===== config.mk =====
export PLATFORM = asap7
export DESIGN_NAME = load_store_unit
export DESIGN_NICKNAME = d
export VERILOG_FILES = /design/src/rtl/load_store_unit.sv
export SDC_FILE = /design/constraint.sdc
export NUM_CORES = 1
export LEC_CHECK = 0
export ABC_AREA = 1
export BUFFER_PORTS_ARGS = -buffer_cell BUFx2_ASAP7_75t_R
export CAP_MARGIN = 30
export CELL_PAD_IN_SITES_DETAIL_PLACEMENT = 0
export CELL_PAD_IN_SITES_GLOBAL_PLACEMENT = 2
export CORE_ASPECT_RATIO = 0.9
export CORE_MARGIN = 1
export CORE_UTILIZATION = 37
export CORNER = BC
export CTS_CLUSTER_SIZE = 10
export DETAILED_ROUTE_END_ITERATION = 8
export PLACE_DENSITY_LB_ADDON = 0.25
export SYNTH_ARGS = -nofsm -noshare
export SYNTH_HDL_FRONTEND = slang
export SYNTH_SLANG_ARGS = --single-unit

===== constraint.sdc =====
# times in ps, capacitances in fF
create_clock -name clk -period 330 [get_ports clk]
set_clock_uncertainty 10 [all_clocks]
set_input_delay 66 -clock clk [delete_from_list [all_inputs] [get_ports clk]]
set_output_delay 66 -clock clk [all_outputs]
set_load 0.5 [all_outputs]

===== src/rtl/load_store_unit.sv =====
// load_store_unit: RV32I load/store sequencer with read-modify-write for SB/SH.
// Ports: req_* request handshake in, resp_* response handshake out,
//        mem_* single-strobe word memory port (posted writes, valid-qualified reads).
module load_store_unit #(
    parameter int TIMEOUT = 255
) (
    input  logic        clk,
    input  logic        rst,
    input  logic        req_valid,
    output logic        req_ready,
    input  logic        req_is_store,
    input  logic [2:0]  req_funct3,
    input  logic [31:0] req_addr,
    input  logic [31:0] req_wdata,
    output logic        resp_valid,
    input  logic        resp_ready,
    output logic [31:0] resp_rdata,
    output logic        resp_err,
    output logic        mem_enable,
    output logic [31:0] mem_addr,
    output logic        mem_write_enable,
    output logic [31:0] mem_data_in,
    input  logic        mem_data_out_v,
    input  logic [31:0] mem_data_out
);

    typedef enum logic [2:0] {
        IDLE,
        ISSUE_RD,
        WAIT,
        ISSUE_WR,
        RESP
    } state_t;

    // WAIT gives up at the end of its TIMEOUT-th cycle.
    localparam logic [7:0] LP_CNT_LAST = 8'(TIMEOUT - 1);

    state_t      r_state;
    state_t      w_next;
    logic [31:0] r_addr;
    logic [31:0] r_wdata;
    logic [31:0] r_rdata;
    logic [2:0]  r_funct3;
    logic        r_store;
    logic        r_err;
    logic [7:0]  r_cnt;

    logic        w_accept;
    logic        w_legal;
    logic        w_misal;
    logic        w_bad;
    logic        w_timeout;
    logic [31:0] w_shifted;
    logic [31:0] w_load;
    logic [31:0] w_merge;

    assign req_ready  = !rst && (r_state == IDLE);
    assign w_accept   = req_valid && req_ready;
    assign w_timeout  = (r_cnt == LP_CNT_LAST);

    always_comb begin
        w_legal = 1'b0;
        unique case (req_funct3)
            3'b000, 3'b001, 3'b010: w_legal = 1'b1;
            3'b100, 3'b101:         w_legal = !req_is_store;
            default:                w_legal = 1'b0;
        endcase
    end

    assign w_misal = ((req_funct3[1:0] == 2'b01) && req_addr[0]) ||
                     ((req_funct3[1:0] == 2'b10) && (req_addr[1:0] != 2'b00));
    assign w_bad   = !w_legal || w_misal;

    // Little-endian lane select: shift the addressed lane down to bit 0.
    assign w_shifted = mem_data_out >> {r_addr[1:0], 3'b000};

    always_comb begin
        w_load = 32'h0;
        unique case (r_funct3)
            3'b000:  w_load = {{24{w_shifted[7]}}, w_shifted[7:0]};
            3'b001:  w_load = {{16{w_shifted[15]}}, w_shifted[15:0]};
            3'b010:  w_load = mem_data_out;
            3'b100:  w_load = {24'h0, w_shifted[7:0]};
            3'b101:  w_load = {16'h0, w_shifted[15:0]};
            default: w_load = 32'h0;
        endcase
    end

    always_comb begin
        w_merge = mem_data_out;
        if (r_funct3[1:0] == 2'b00) begin
            w_merge[{r_addr[1:0], 3'b000} +: 8] = r_wdata[7:0];
        end else begin
            w_merge[{r_addr[1], 4'b0000} +: 16] = r_wdata[15:0];
        end
    end

    always_comb begin
        w_next = r_state;
        unique case (r_state)
            IDLE: begin
                if (w_accept) begin
                    if (w_bad) begin
                        w_next = RESP;
                    end else if (req_is_store && (req_funct3 == 3'b010)) begin
                        w_next = ISSUE_WR;
                    end else begin
                        w_next = ISSUE_RD;
                    end
                end
            end
            ISSUE_RD: w_next = WAIT;
            WAIT: begin
                if (mem_data_out_v) begin
                    w_next = r_store ? ISSUE_WR : RESP;
                end else if (w_timeout) begin
                    w_next = RESP;
                end
            end
            ISSUE_WR: w_next = RESP;
            RESP: begin
                if (resp_ready) begin
                    w_next = IDLE;
                end
            end
            default: w_next = IDLE;
        endcase
    end

    always_ff @(posedge clk) begin
        if (rst) begin
            r_state  <= IDLE;
            r_addr   <= 32'h0;
            r_wdata  <= 32'h0;
            r_rdata  <= 32'h0;
            r_funct3 <= 3'b000;
            r_store  <= 1'b0;
            r_err    <= 1'b0;
            r_cnt    <= 8'h0;
        end else begin
            r_state <= w_next;
            unique case (r_state)
                IDLE: begin
                    if (w_accept) begin
                        r_addr   <= req_addr;
                        r_wdata  <= req_wdata;
                        r_funct3 <= req_funct3;
                        r_store  <= req_is_store;
                        r_rdata  <= 32'h0;
                        r_err    <= w_bad;
                    end
                end
                ISSUE_RD: r_cnt <= 8'h0;
                WAIT: begin
                    // Data arriving on the last WAIT cycle beats the timeout.
                    if (mem_data_out_v) begin
                        if (r_store) begin
                            r_wdata <= w_merge;
                        end else begin
                            r_rdata <= w_load;
                        end
                    end else begin
                        r_cnt <= r_cnt + 8'h1;
                        if (w_timeout) begin
                            r_err <= 1'b1;
                        end
                    end
                end
                default: ;
            endcase
        end
    end

    assign resp_valid       = !rst && (r_state == RESP);
    assign resp_rdata       = resp_valid ? r_rdata : 32'h0;
    assign resp_err         = resp_valid && r_err;
    assign mem_enable       = !rst && ((r_state == ISSUE_RD) || (r_state == ISSUE_WR));
    assign mem_write_enable = !rst && (r_state == ISSUE_WR);
    assign mem_addr         = mem_enable ? {r_addr[31:2], 2'b00} : 32'h0;
    assign mem_data_in      = mem_write_enable ? r_wdata : 32'h0;

endmodule


-- Yosys cells after proc, flatten, opt, wreduce, memory -nomap -nowiden
Index checks and enable logic that the tools add are counted.
- bits in latches: 0
- output and inout port bits: 101
- bits in read-only memories: 0
- RAM bits: 0
- register bits: 112
- input port bits: 105
- logic and storage cells: 99
- memories kept: 0
- equal/unequal tests: 23
- multiply operators: 0
- magnitude comparators: 0
- div/mod/pow operators: 0
- reductions and logical operators: 30
- add/sub/neg operators: 3
- bitwise gates (word level): 0
- shift operators: 5
- multiplexer cells: 30
- operator list (operator ; number):
    32-bit two-way mux ; 10
    32-bit one-hot mux with 5 select lines ; 1
    32-bit one-hot mux with 2 select lines ; 2
    32-bit bitwise mux ; 2
    16-bit by 7-bit variable shift with 32-bit output, first input constant ; 1
    8-bit by 7-bit variable shift with 32-bit output, first input constant ; 1
    16-bit by 7-bit variable part select with 32-bit output ; 1
    8-bit by 7-bit variable part select with 32-bit output ; 1
    32-bit by 5-bit right shift with 16-bit output ; 1
    3-bit two-way mux ; 6
    8-bit one-hot mux with 2 select lines ; 1
    3-bit equality test, second input constant ; 5
    3-bit one-hot mux with 5 select lines ; 1
    2-bit != test, second input constant ; 7
    5-bit negator with 7-bit output ; 2
    3-bit by 2-bit equality test with 1-bit output, second input constant ; 4
    4-bit AND reduction ; 3
    3-bit by 1-bit equality test with 1-bit output, second input constant ; 3
    1-bit logical AND ; 9
    3-bit logical NOT ; 3
    8-bit by 1-bit adder with 8-bit output, second input constant ; 1
    8-bit equality test, second input constant ; 1
    8-bit two-way mux ; 1
    2-bit nonzero test ; 3
    13 further kinds ; 21

-- Longest topological paths before layout
Gate-level depths: netlist of run 1.
- depth after elaboration: 8
- depth in mapped cells: 9
- depth with buffers taken out: 8

-- Worst setup path before layout of run 1
OpenSTA, ideal clock, no wires.
- kind: input to output
- start point: in rst
- end point: out resp_rdata[10]
- arrival time: 188.7 ps
- buffers on the path: 3
- cell stages on the path: 6
- slack: 65.3 ps
- required time: 254.0 ps
- path through: BUFx2 -> INVx1 -> BUFx2 -> AND4x1 -> BUFx2 -> AND2x2
- word-level cells in the longest chain between the ends: 3
- ends and longest elaborated chain (element ; line ; RTL):
    start, declared ; 8 ; input logic rst,
    1-bit logical NOT ; 174 ; assign resp_valid = !rst && (r_state == RESP);
    1-bit logical AND ; 174 ;
    32-bit two-way mux ; 175 ; assign resp_rdata = resp_valid ? r_rdata : 32'h0;
    end, declared ; 17 ; output logic [31:0] resp_rdata,
No other way between the ends.

-- Worst setup path in the final report of run 1
- start point: reg r_state[2]
- end point: out mem_data_in[26]
- word-level cells in the longest chain between the ends: 3
- ends and longest elaborated chain (element ; line ; RTL):
    start, declared ; 38 ; state_t r_state;
    start signal, assigned ; 141 ; r_state <= w_next;
    3-bit by 2-bit equality test with 1-bit output ; 178 ; assign mem_write_enable = !rst && (r_state == ISSUE_WR);
    1-bit logical AND ; 178 ;
    32-bit two-way mux ; 180 ; assign mem_data_in = mem_write_enable ? r_wdata : 32'h0;
    end, declared ; 22 ; output logic [31:0] mem_data_in,
No other way between the ends.

==> impl_metrics.env, run 1 <==
export IMPL_finalNonFillerCells=1357
export IMPL_p_per_area_nw_per_um2=18900
export IMPL_final_common_cell="BUFx2"
export IMPL_portBuffers=203
export IMPL_holdPathEnd="r_addr[0]"
export IMPL_grt_pass1_vias=8732
export IMPL_rsz0062_at_grt="no"
export IMPL_drc=0
export IMPL_die_area_um2=406
export IMPL_critPathTopFamily="simple AND/OR/NAND/NOR gates"
export IMPL_fin_crit_sh_pct=96.2
export IMPL_maxCapViolations=0
export IMPL_seq_power_share_pct=31.2
export IMPL_num_vias=9202
export IMPL_die_x_um=21.1
export IMPL_start_util_pct=37.6
export IMPL_cp_end_kind="primary output"
export IMPL_synth_area_um2=122
export IMPL_setup_viol_count_final=0
export IMPL_drv_slew=0
export IMPL_critical_path_class="register to primary output"
export IMPL_cts_sinks=112
export IMPL_antenna_cells=0
export IMPL_worst_hold_path_type="input pin to register"
export IMPL_placed_cells=1340
export IMPL_hp_start="req_addr[0]"
export IMPL_row_count=63
export IMPL_ctsLongestPathBuffers=2
export IMPL_synth_area_leaders="DFFHQNx1 27%, OAI21x1 12%, AND2x2 9.2%, NOR2x1 9.0%, AOI21x1 8.7%"
export IMPL_grt_start_max_net_pins=38
export IMPL_clk_pin_slew_ps=30
export IMPL_final_cell_mix="202 x BUFx2, 128 x AND2x2, 125 x NOR2x1, 125 x OAI21x1, 112 x DFFHQNx1"
export IMPL_worst_slew_pin_slew_ps=141
export IMPL_ys_warn_count=1
export IMPL_gr_usage_all_layers_pct=9.39
export IMPL_grt_pass1_wl_mm=4.79
export IMPL_postLayoutCoreUtil_pct=43.0
export IMPL_detail_route_wl_per_cell_um=2.33
export IMPL_syn_to_final_growth_pct=14.4
export IMPL_synthDistinctLibCells=32
export IMPL_min_path_cells=2
export IMPL_max_slew_margin_pct=56.0
export IMPL_p_int_mw=1.35
export IMPL_cp_start_kind="register"
export IMPL_r2r_start="r_state[0]"
export IMPL_crit_path_max_fanout=16
export IMPL_clk_insertion_delay_late_ps=54
export IMPL_drive_above_1_share_pct=34.8
export IMPL_fmax_mhz=3150
export IMPL_r2r_cells=8
export IMPL_ant_nets=0
export IMPL_r2r_slack_ps=59
export IMPL_die_y_um=19.2
export IMPL_p_clk_share_pct=12.0
export IMPL_grt_overflow_total=0
export IMPL_cts_hold_buf=0
export IMPL_critPathMaxStageDelay_ps=54
export IMPL_outcome="complete, no violations"
export IMPL_viasPerCell=6.78
export IMPL_finalWeightedCongestion=0.579
export IMPL_hold_violations=0
export IMPL_cts_tree="done"
export IMPL_finalNetCount=1331
export IMPL_p_sw_share_pct=49.0
export IMPL_fill_cells=1845
export IMPL_crit_chain="NAND2x1 -> INVx1 -> NAND2x1 -> NOR2x1 -> INVx4 -> NOR2x1 -> BUFx2"
export IMPL_setup_tns_ps=0
export IMPL_seq_area_frac_synth_pct=26.8
export IMPL_period_minus_slack_ps=317
export IMPL_critPathBufInv=3
export IMPL_arrival_ps=241
export IMPL_worstPathRequired_ps=254
export IMPL_leakagePower_nw=86.0
export IMPL_power_mw=2.64
export IMPL_drtIter0Drc=163
export IMPL_synth_top_area_share_pct=26.8
export IMPL_coreArea_um2=324
export IMPL_drt_wl_total_mm=3.17
export IMPL_drtPass1Iterations=3
export IMPL_htree_levels=3
export IMPL_ios=206
export IMPL_dp_final_hpwl_mm=2.54
export IMPL_cts_root_buf="BUFx4"
export IMPL_ys_ff_latch=112
export IMPL_yosysTopAreaCell="DFFHQNx1"
export IMPL_vdd_ir_drop_max_v=0.00510
export IMPL_syn_inst=1060
export IMPL_timing_rr_end="r_wdata[10]"
export IMPL_cts_buffers=9
export IMPL_synth_area_per_cell_um2=0.115
export IMPL_combPwrFrac_pct=56.8
export IMPL_crit_slowest_cell="DFFHQNx1"
export IMPL_p_switching_mw=1.29
worst register-to-register path, stage delays in order, from the launching register on:
cell and delay [ps]:
DFFHQNx1 47, BUFx3 18, NAND2x2 11, NOR2x2 29, NAND2x1 26, NAND3x1 46, NOR2x1 52, NAND2x1 20
AOI21x1 8
worst max-delay path by stage:
stage | startpoint | to | depth (start not counted)
6_report | r_state[2] | mem_data_in[26] | 7
5_1_grt | r_state[2] | mem_data_in[26] | 7
4_1_cts | r_state[0] | mem_data_in[26] | 8
3_5_place_dp | rst | resp_rdata[28] | 6
3_3_place_gp | rst | mem_addr[14] | 5
2_1_floorplan | rst | resp_rdata[10] | 6
registers in the layout (all words and copies together), names as in the netlist:
register,flops
r_err,1
r_addr,32
r_wdata,32
r_rdata,32
r_cnt,8
r_state,3
r_store,1
r_funct3,3
power groups by stage:
stage	registers [mW]	clock network, mW	logic (mW)
final	0.823	0.316	1.50
after global routing	0.830	0.336	1.57
after CTS	0.823	0.324	1.50
after detailed placement	0.846	0	1.50
after global placement	0.847	0	1.50
after floorplan	0.824	0	1.35
per-stage QoR:
step | setup slack, ps | hold slack [ps] | cell area (um^2)
floorplan | 65.3 | 25.5 | 122
global placement | 61.9 | 26.3 | 137
detailed placement | 61.1 | 26.6 | 137
CTS | 5.01 | 12.9 | 139
global route | 0.683 | 13.2 | 139
finish | 12.6 | 15.9 | 139
layout make-up:
class / count / area [um^2] / share of cell area, %
multi-input cells: 767 / 78.4 / 56.2
flip-flops and latches: 112 / 32.7 / 23.4
repair buffers: 230 / 17.4 / 12.4
inverters: 104 / 4.69 / 3.37
well taps: 126 / 3.67 / 2.63
clock inverters: 7 / 1.71 / 1.22
clock buffers: 9 / 0.919 / 0.659
tie cells: 2 / 0.0875 / 0.0627
routing by layer:
layer  up-vias  GRT usage [%]  routed length [um]
M1        3771              -                   -
M2        4880           22.9                1380
M3         432           17.7                1440
M4         117           2.76                 227
M5           2           2.49                 125
M6           0              0                   0
M7           -              0                   0
what timing repair did:
| action | 4_1_cts | 5_1_grt |
|---|---|---|
| gates resized for setup | 1 | 1 |
| cloned | 0 | 0 |
| endpoints found under the setup margin | 14 | 16 |
| pin swaps | 0 | 0 |
| setup buffers | 0 | 1 |
synth_stat cells, drive strengths merged:
| master | instances |
|---|---|
| AND2 | 129 |
| OA21 | 29 |
| DFFHQN | 112 |
| AOI22 | 3 |
| AOI21 | 91 |
| OR3 | 1 |
| AO21 | 57 |
| NOR3 | 4 |
| NAND3 | 18 |
| AND3 | 50 |
| OAI21 | 125 |
| NAND2 | 91 |
| TIELO | 1 |
| AOI211 | 18 |
| OR2 | 8 |
| BUF | 76 |
| OR4 | 2 |
| OA22 | 1 |
| AND4 | 1 |
| OAI22 | 7 |
| INV | 104 |
| NOR2 | 132 |
cells by family (layout without fill, tap and decap cells):
| group | Yosys count | count (layout) | share of synthesized area [%] |
|---|---|---|---|
| and+or+nand+nor | 436 | 436 | 33.2 |
| AOI/OAI and AO/OA | 331 | 331 | 31.1 |
| buffers and inverters | 180 | 350 | 8.85 |
| DFF | 112 | 112 | 26.8 |
| other | 1 | 2 | 0.0359 |
(Power assumes the default switching activity.)
==> run 2: changes to the inputs <==
- ABC_AREA: 1 -> not set
- CORE_UTILIZATION: 37 -> 36
- CTS_CLUSTER_SIZE: 10 -> 14
==> run 2 against run 1 <==
Against the previous run:
- worst setup slack gained 2.7 ps
- critical endpoint is now resp_rdata[13]
- first-iteration DRC count grew 80%
- fmax grew 0.86%
- sequential share of layout area grew 4.5 points
- combinational power shrank 29%
- sequential power shrank 4.9%
- critical path depth shrank 2
- worst hold slack lost 1.9 ps
==> impl_metrics.env, run 2 <==
export IMPL_outcome="complete, no violations"
export IMPL_p_per_area_nw_per_um2=18600
export IMPL_ys_ff_latch=112
export IMPL_grt_overflow_total=0
export IMPL_finalWeightedCongestion=0.577
export IMPL_yosys_area_share_simple_pct=22.3
export IMPL_critPathMaxStageDelay_ps=57
export IMPL_synthTopCellsByCount="139 x INVx1, 112 x DFFHQNx1, 91 x AO21x1, 82 x OR3x1, 64 x BUFx2"
export IMPL_r2r_start="r_addr[1]"
export IMPL_ant_nets=0
export IMPL_power_mw=2.18
export IMPL_r2r_slack_ps=76
export IMPL_detail_route_wl_per_cell_um=2.50
export IMPL_synth_area_per_cell_um2=0.117
export IMPL_synth_top_area_share_pct=32.0
export IMPL_multi_input_area_um2=55.7
export IMPL_timing_rr_end="r_rdata[21]"
export IMPL_top_regs="r_addr: 32 flops, r_rdata: 32 flops, r_wdata: 32 flops"
export IMPL_die_x_um=19.8
export IMPL_synth_area_leaders="DFFHQNx1 32%, AO21x1 7.8%, OR3x1 7.0%, INVx1 6.0%, OAI22x1 5.3%"
export IMPL_setup_tns_ps=0
export IMPL_grt_pass1_wl_mm=4.26
export IMPL_arrival_ps=239
export IMPL_final_cell_mix="205 x BUFx2, 139 x INVx1, 110 x DFFHQNx1"
export IMPL_coreArea_um2=277
export IMPL_period_minus_slack_ps=315
export IMPL_synth_flop_cell="DFFHQNx1"
export IMPL_r2r_cells=5
export IMPL_synth_xor_area_share_pct=0.157
export IMPL_critical_path_class="register to primary output"
export IMPL_seq_area_frac_synth_pct=32.0
export IMPL_crit_path_max_fanout=18
export IMPL_synthDistinctLibCells=41
export IMPL_drtIter0Drc=294
export IMPL_yosysTopAreaCell="DFFHQNx1"
export IMPL_antenna_cells=0
export IMPL_cts_tree="done"
export IMPL_portBuffers=203
export IMPL_critPathTopFamily="simple AND/OR/NAND/NOR gates"
export IMPL_final_common_cell="BUFx2"
export IMPL_drive_above_1_share_pct=35.4
export IMPL_synth_compound_area_share_pct=32.1
export IMPL_hold_violations=0
export IMPL_seq_area_um2=32.7
export IMPL_row_count=58
export IMPL_leakagePower_nw=70.5
export IMPL_synth_area_um2=102
export IMPL_hp_start="req_addr[28]"
export IMPL_die_area_um2=355
export IMPL_dp_final_hpwl_mm=2.16
export IMPL_crit_chain="NAND2x1 -> OR3x1 -> BUFx3 -> NOR2x1 -> BUFx2"
export IMPL_holdPathEnd="r_addr[28]"
export IMPL_syn_inst=872
export IMPL_finalNetCount=1131
export IMPL_drc=0
export IMPL_cp_start_kind="register"
export IMPL_worstPathRequired_ps=254
export IMPL_ios=206
export IMPL_vdd_ir_drop_max_v=0.00447
export IMPL_postLayoutCoreUtil_pct=42.2
export IMPL_drtPass1Iterations=4
export IMPL_synth_most_common_cell="INVx1"
export IMPL_drv_slew=0
export IMPL_rsz0062_at_grt="no"
export IMPL_critPathBufInv=2
export IMPL_ys_warn_count=1
export IMPL_synthAdderAreaFrac_pct=0
export IMPL_die_y_um=18.0
export IMPL_syn_to_final_growth_pct=14.7
export IMPL_clk_insertion_delay_late_ps=52
export IMPL_cts_root_buf="BUFx4"
export IMPL_gr_usage_all_layers_pct=9.48
export IMPL_htree_levels=3
export IMPL_min_path_cells=2
export IMPL_ctsLongestPathBuffers=2
export IMPL_max_slew_margin_pct=63.9
export IMPL_crit_slowest_cell="DFFHQNx2"
export IMPL_cts_buffers=9
export IMPL_cp_end_kind="primary output"
export IMPL_cts_sinks=112
export IMPL_maxCapViolations=0
export IMPL_fmax_mhz=3180
export IMPL_setup_viol_count_final=0
export IMPL_worst_hold_path_type="input pin to register"
export IMPL_start_util_pct=36.8
export IMPL_synthArstFlopShare_pct=0
export IMPL_synth_comb_area_leader="compound AO/OA/AOI/OAI gates"
export IMPL_worst_slew_pin_slew_ps=116
export IMPL_grt_pass1_vias=7776
export IMPL_drt_wl_total_mm=2.86
export IMPL_viasPerCell=7.60
export IMPL_clk_pin_slew_ps=25
export IMPL_grt_start_max_net_pins=64
export IMPL_num_vias=8712
export IMPL_fill_cells=1531
export IMPL_fin_crit_sh_pct=95.4
-- run 2: cell types whose count changed after synthesis, moves of 40 or more --
cell,change
OAI21x1,-111
AND2x2,-102
NOR2x1,-90
AOI21x1,-85
OR3x1,+81
NAND2x1,-55
INVx1,+40
-- run 2: cell families after synthesis --
| group | Yosys count |
|---|---|
| flip-flops | 112 |
| other | 1 |
| AO/OA/AOI/OAI | 277 |
| AND/OR/NAND/NOR | 256 |
| buffers and inverters | 225 |
| XOR/XNOR | 1 |
-- run 2: area by class of cell --
| cell class | count | area share, % |
|---|---|---|
| flip-flops and latches | 112 | 27.9 |
| tie cells | 2 | 0.0747 |
| clock inverters | 2 | 0.174 |
| repair buffers | 226 | 14.5 |
| inverters | 141 | 5.31 |
| clock buffers | 14 | 1.58 |
| well taps | 116 | 2.89 |
| multi-input cells | 534 | 47.6 |
-- run 2: where the power goes --
part	switching, mW	leakage [nW]	internal (mW)
combinational	0.605	50.4	0.465
clock	0.185	1.71	0.147
sequential	0.0950	18.4	0.688
-- run 2: per-stage QoR --
step | cell area [um^2] | hold slack [ps] | instances | setup WS (ps)
finish | 117 | 14.0 | 1147 | 15.3
global route | 117 | 10.7 | 1147 | 6.78
CTS | 117 | 12.3 | 1144 | 5.66
detailed placement | 115 | 26.7 | 1128 | 47.9
floorplan | 102 | 25.7 | 873 | 74.6
global placement | 115 | 26.8 | 1128 | 49.5
-- run 2: layer usage --
layer / track usage [%] / vias up / wire length (um)
M1: - / 3371 / -
M2: 24.6 / 4677 / 1250
M3: 16.5 / 524 / 1230
M4: 2.81 / 140 / 272
M5: 2.89 / 0 / 121
M6: 0 / 0 / 0
M7: 0 / - / 0
-- run 2: repair_timing --
item / CTS / global route
setup buffers: 0 / 3
gates resized for setup: 1 / 1
endpoints found under the setup margin: 13 / 13
pin swaps: 0 / 0
hold buffers: 0 / 0
endpoints found under the hold margin: 0 / 0
-- run 2: worst max path at each step --
| stage | start | end | slack, ps | cells after the start |
|---|---|---|---|---|
| finish | r_state[0] | resp_rdata[13] | 15 | 5 |
| global route | r_state[0] | resp_rdata[14] | 7 | 5 |
| CTS | r_state[1] | resp_rdata[13] | 6 | 5 |
| detailed placement | rst | r_addr[25] | 48 | 8 |
| global placement | rst | resp_rdata[13] | 49 | 5 |
| floorplan | rst | mem_data_in[10] | 75 | 6 |
==> run 3: changes to the inputs <==
- CORE_UTILIZATION: 36 -> 35
==> run 3 against run 2 <==
Against the previous run:
- register-to-register slack worse by 9 ps
- total power down 1.4%
- worst hold slack lost 0.97 ps
- count of clock-buffer cells in the layout down 2
- fmax is 1.3% lower
- cell area is essentially flat
- cell count up 0.17%
- worst setup slack got worse by 4.1 ps
==> impl_metrics.env, run 3 (same netlist as run 2, synthesis figures left out) <==
export IMPL_dp_final_hpwl_mm=2.17
export IMPL_grt_overflow_total=0
export IMPL_critPathMaxStageDelay_ps=60
export IMPL_rsz0062_at_grt="no"
export IMPL_die_y_um=18.2
export IMPL_grt_start_max_net_pins=57
export IMPL_start_util_pct=35.8
export IMPL_htree_levels=3
export IMPL_outcome="complete, no violations"
export IMPL_critical_path_class="register to primary output"
export IMPL_grt_pass1_vias=7756
export IMPL_fin_crit_sh_pct=96.6
export IMPL_die_area_um2=364
export IMPL_clk_pin_slew_ps=27
export IMPL_whs_ps=13.0
export IMPL_period_minus_slack_ps=319
export IMPL_drtPass1Iterations=4
export IMPL_top_regs="r_addr: 32 flops, r_rdata: 32 flops, r_wdata: 32 flops"
export IMPL_cts_tree="done"
export IMPL_fill_cells=1645
export IMPL_hold_violations=0
export IMPL_die_x_um=20.0
export IMPL_power_mw=2.15
export IMPL_worst_hold_path_type="input pin to register"
export IMPL_cts_hold_buf=0
export IMPL_num_vias=8572
export IMPL_clk_insertion_delay_late_ps=53
export IMPL_wl_m2_mm=1.26
export IMPL_fmax_mhz=3140
export IMPL_finalWeightedCongestion=0.571
export IMPL_cts_sinks=112
export IMPL_p_per_area_nw_per_um2=18400
export IMPL_grt_pass1_wl_mm=4.28
export IMPL_final_cell_mix="204 x BUFx2, 139 x INVx1, 111 x DFFHQNx1"
export IMPL_wl_m4_um=260
export IMPL_drc=0
export IMPL_ctsLongestPathBuffers=2
export IMPL_worst_slew_pin_slew_ps=115
export IMPL_ant_nets=0
export IMPL_syn_to_final_growth_pct=14.7
export IMPL_critPathBufInv=3
export IMPL_final_common_cell="BUFx2"
export IMPL_ios=206
export IMPL_vdd_ir_drop_max_v=0.00466
export IMPL_postLayoutCoreUtil_pct=41.0
export IMPL_leakagePower_nw=70.2
export IMPL_setup_viol_count_final=0
export IMPL_cp_end_kind="primary output"
export IMPL_critPathMostFrequentCell="AND3x1"
export IMPL_cp_start_kind="register"
export IMPL_drive_above_1_share_pct=35.3
export IMPL_multi_input_area_um2=55.7
export IMPL_gr_usage_all_layers_pct=9.36
export IMPL_crit_chain="INVx1 -> AND3x1 -> BUFx3 -> AND3x1 -> BUFx2"
export IMPL_setup_tns_ps=0
export IMPL_portBuffers=203
export IMPL_row_count=59
export IMPL_finalNetCount=1131
export IMPL_drt_wl_total_mm=2.90
export IMPL_viasPerCell=7.46
export IMPL_cts_buffers=9
export IMPL_coreArea_um2=286
export IMPL_crit_slowest_cell="DFFHQNx1"
export IMPL_antenna_cells=0
export IMPL_wl_m3_mm=1.23
export IMPL_worstPathRequired_ps=254
export IMPL_arrival_ps=243
export IMPL_maxCapViolations=0
export IMPL_detail_route_wl_per_cell_um=2.52
export IMPL_max_slew_margin_pct=64.0
export IMPL_topRoutingLayerUsed="M5"
export IMPL_cts_root_buf="BUFx4"
export IMPL_crit_path_max_fanout=33
export IMPL_critPathTopFamily="buffers and inverters"
export IMPL_seq_area_um2=32.7
export IMPL_drtIter0Drc=315
export IMPL_drv_slew=0
==> run 3: cell count changes in the layout (fill, tap and decap cells not counted), sizes merged <==
cell | previous run | this run
INV | 143 | 144
BUF | 240 | 238
CKINVDC | 0 | 1
==> run 3: final timing paths <==
kind / from / to / slack, ps / depth (start not counted)
max: r_state[0] / mem_data_in[2] / 11 / 5
min: req_addr[29] / r_addr[29] / 13 / 2
min reg2reg: r_rdata[23] / r_rdata[23] / 28 / 1
max reg2reg: r_state[2] / r_rdata[12] / 68 / 4
==> run 3: stage by stage <==
step	area (um^2)	instances	worst slack, ps
finish	117	1149	11.2
global route	117	1149	2.02
CTS	117	1145	10.6
detailed placement	115	1129	47.7
global placement	115	1129	50.8
floorplan	102	873	74.6
==> run 3: repair_timing <==
item,4_1_cts,5_1_grt
gates resized for setup,0,1
setup buffers,0,4
setup endpoints to repair,0,21
==> run 3: layer usage <==
layer / global-route usage, % / vias up
M7: 0 / -
M1: - / 3371
M4: 2.85 / 137
M5: 3.21 / 0
M2: 23.6 / 4572
M6: 0 / 0
M3: 16.3 / 492
==> run 3: area by class of cell <==
class / instances / share of cell area (%)
Multi-Input combinational cell: 534 / 47.6
Inverter: 141 / 5.31
Clock buffer: 12 / 1.14
Tie cell: 2 / 0.0747
Timing Repair Buffer: 226 / 14.5
Sequential cell: 112 / 27.9
Clock inverter: 4 / 0.535
Tap cell: 118 / 2.94
==> run 3: worst reg2reg max path: cells and delay by family (launching register included) <==
kind             cells  stage delay [ps]
flip-flops           1               67
AND/OR/NAND/NOR      3              139
AO/OA/AOI/OAI        1               37
==> run 3: report_power, final <==
| part | total [mW] | internal [mW] | switching (mW) |
|---|---|---|---|
| logic | 1.08 | 0.468 | 0.609 |
| registers | 0.780 | 0.688 | 0.0926 |
| clock network | 0.297 | 0.108 | 0.189 |
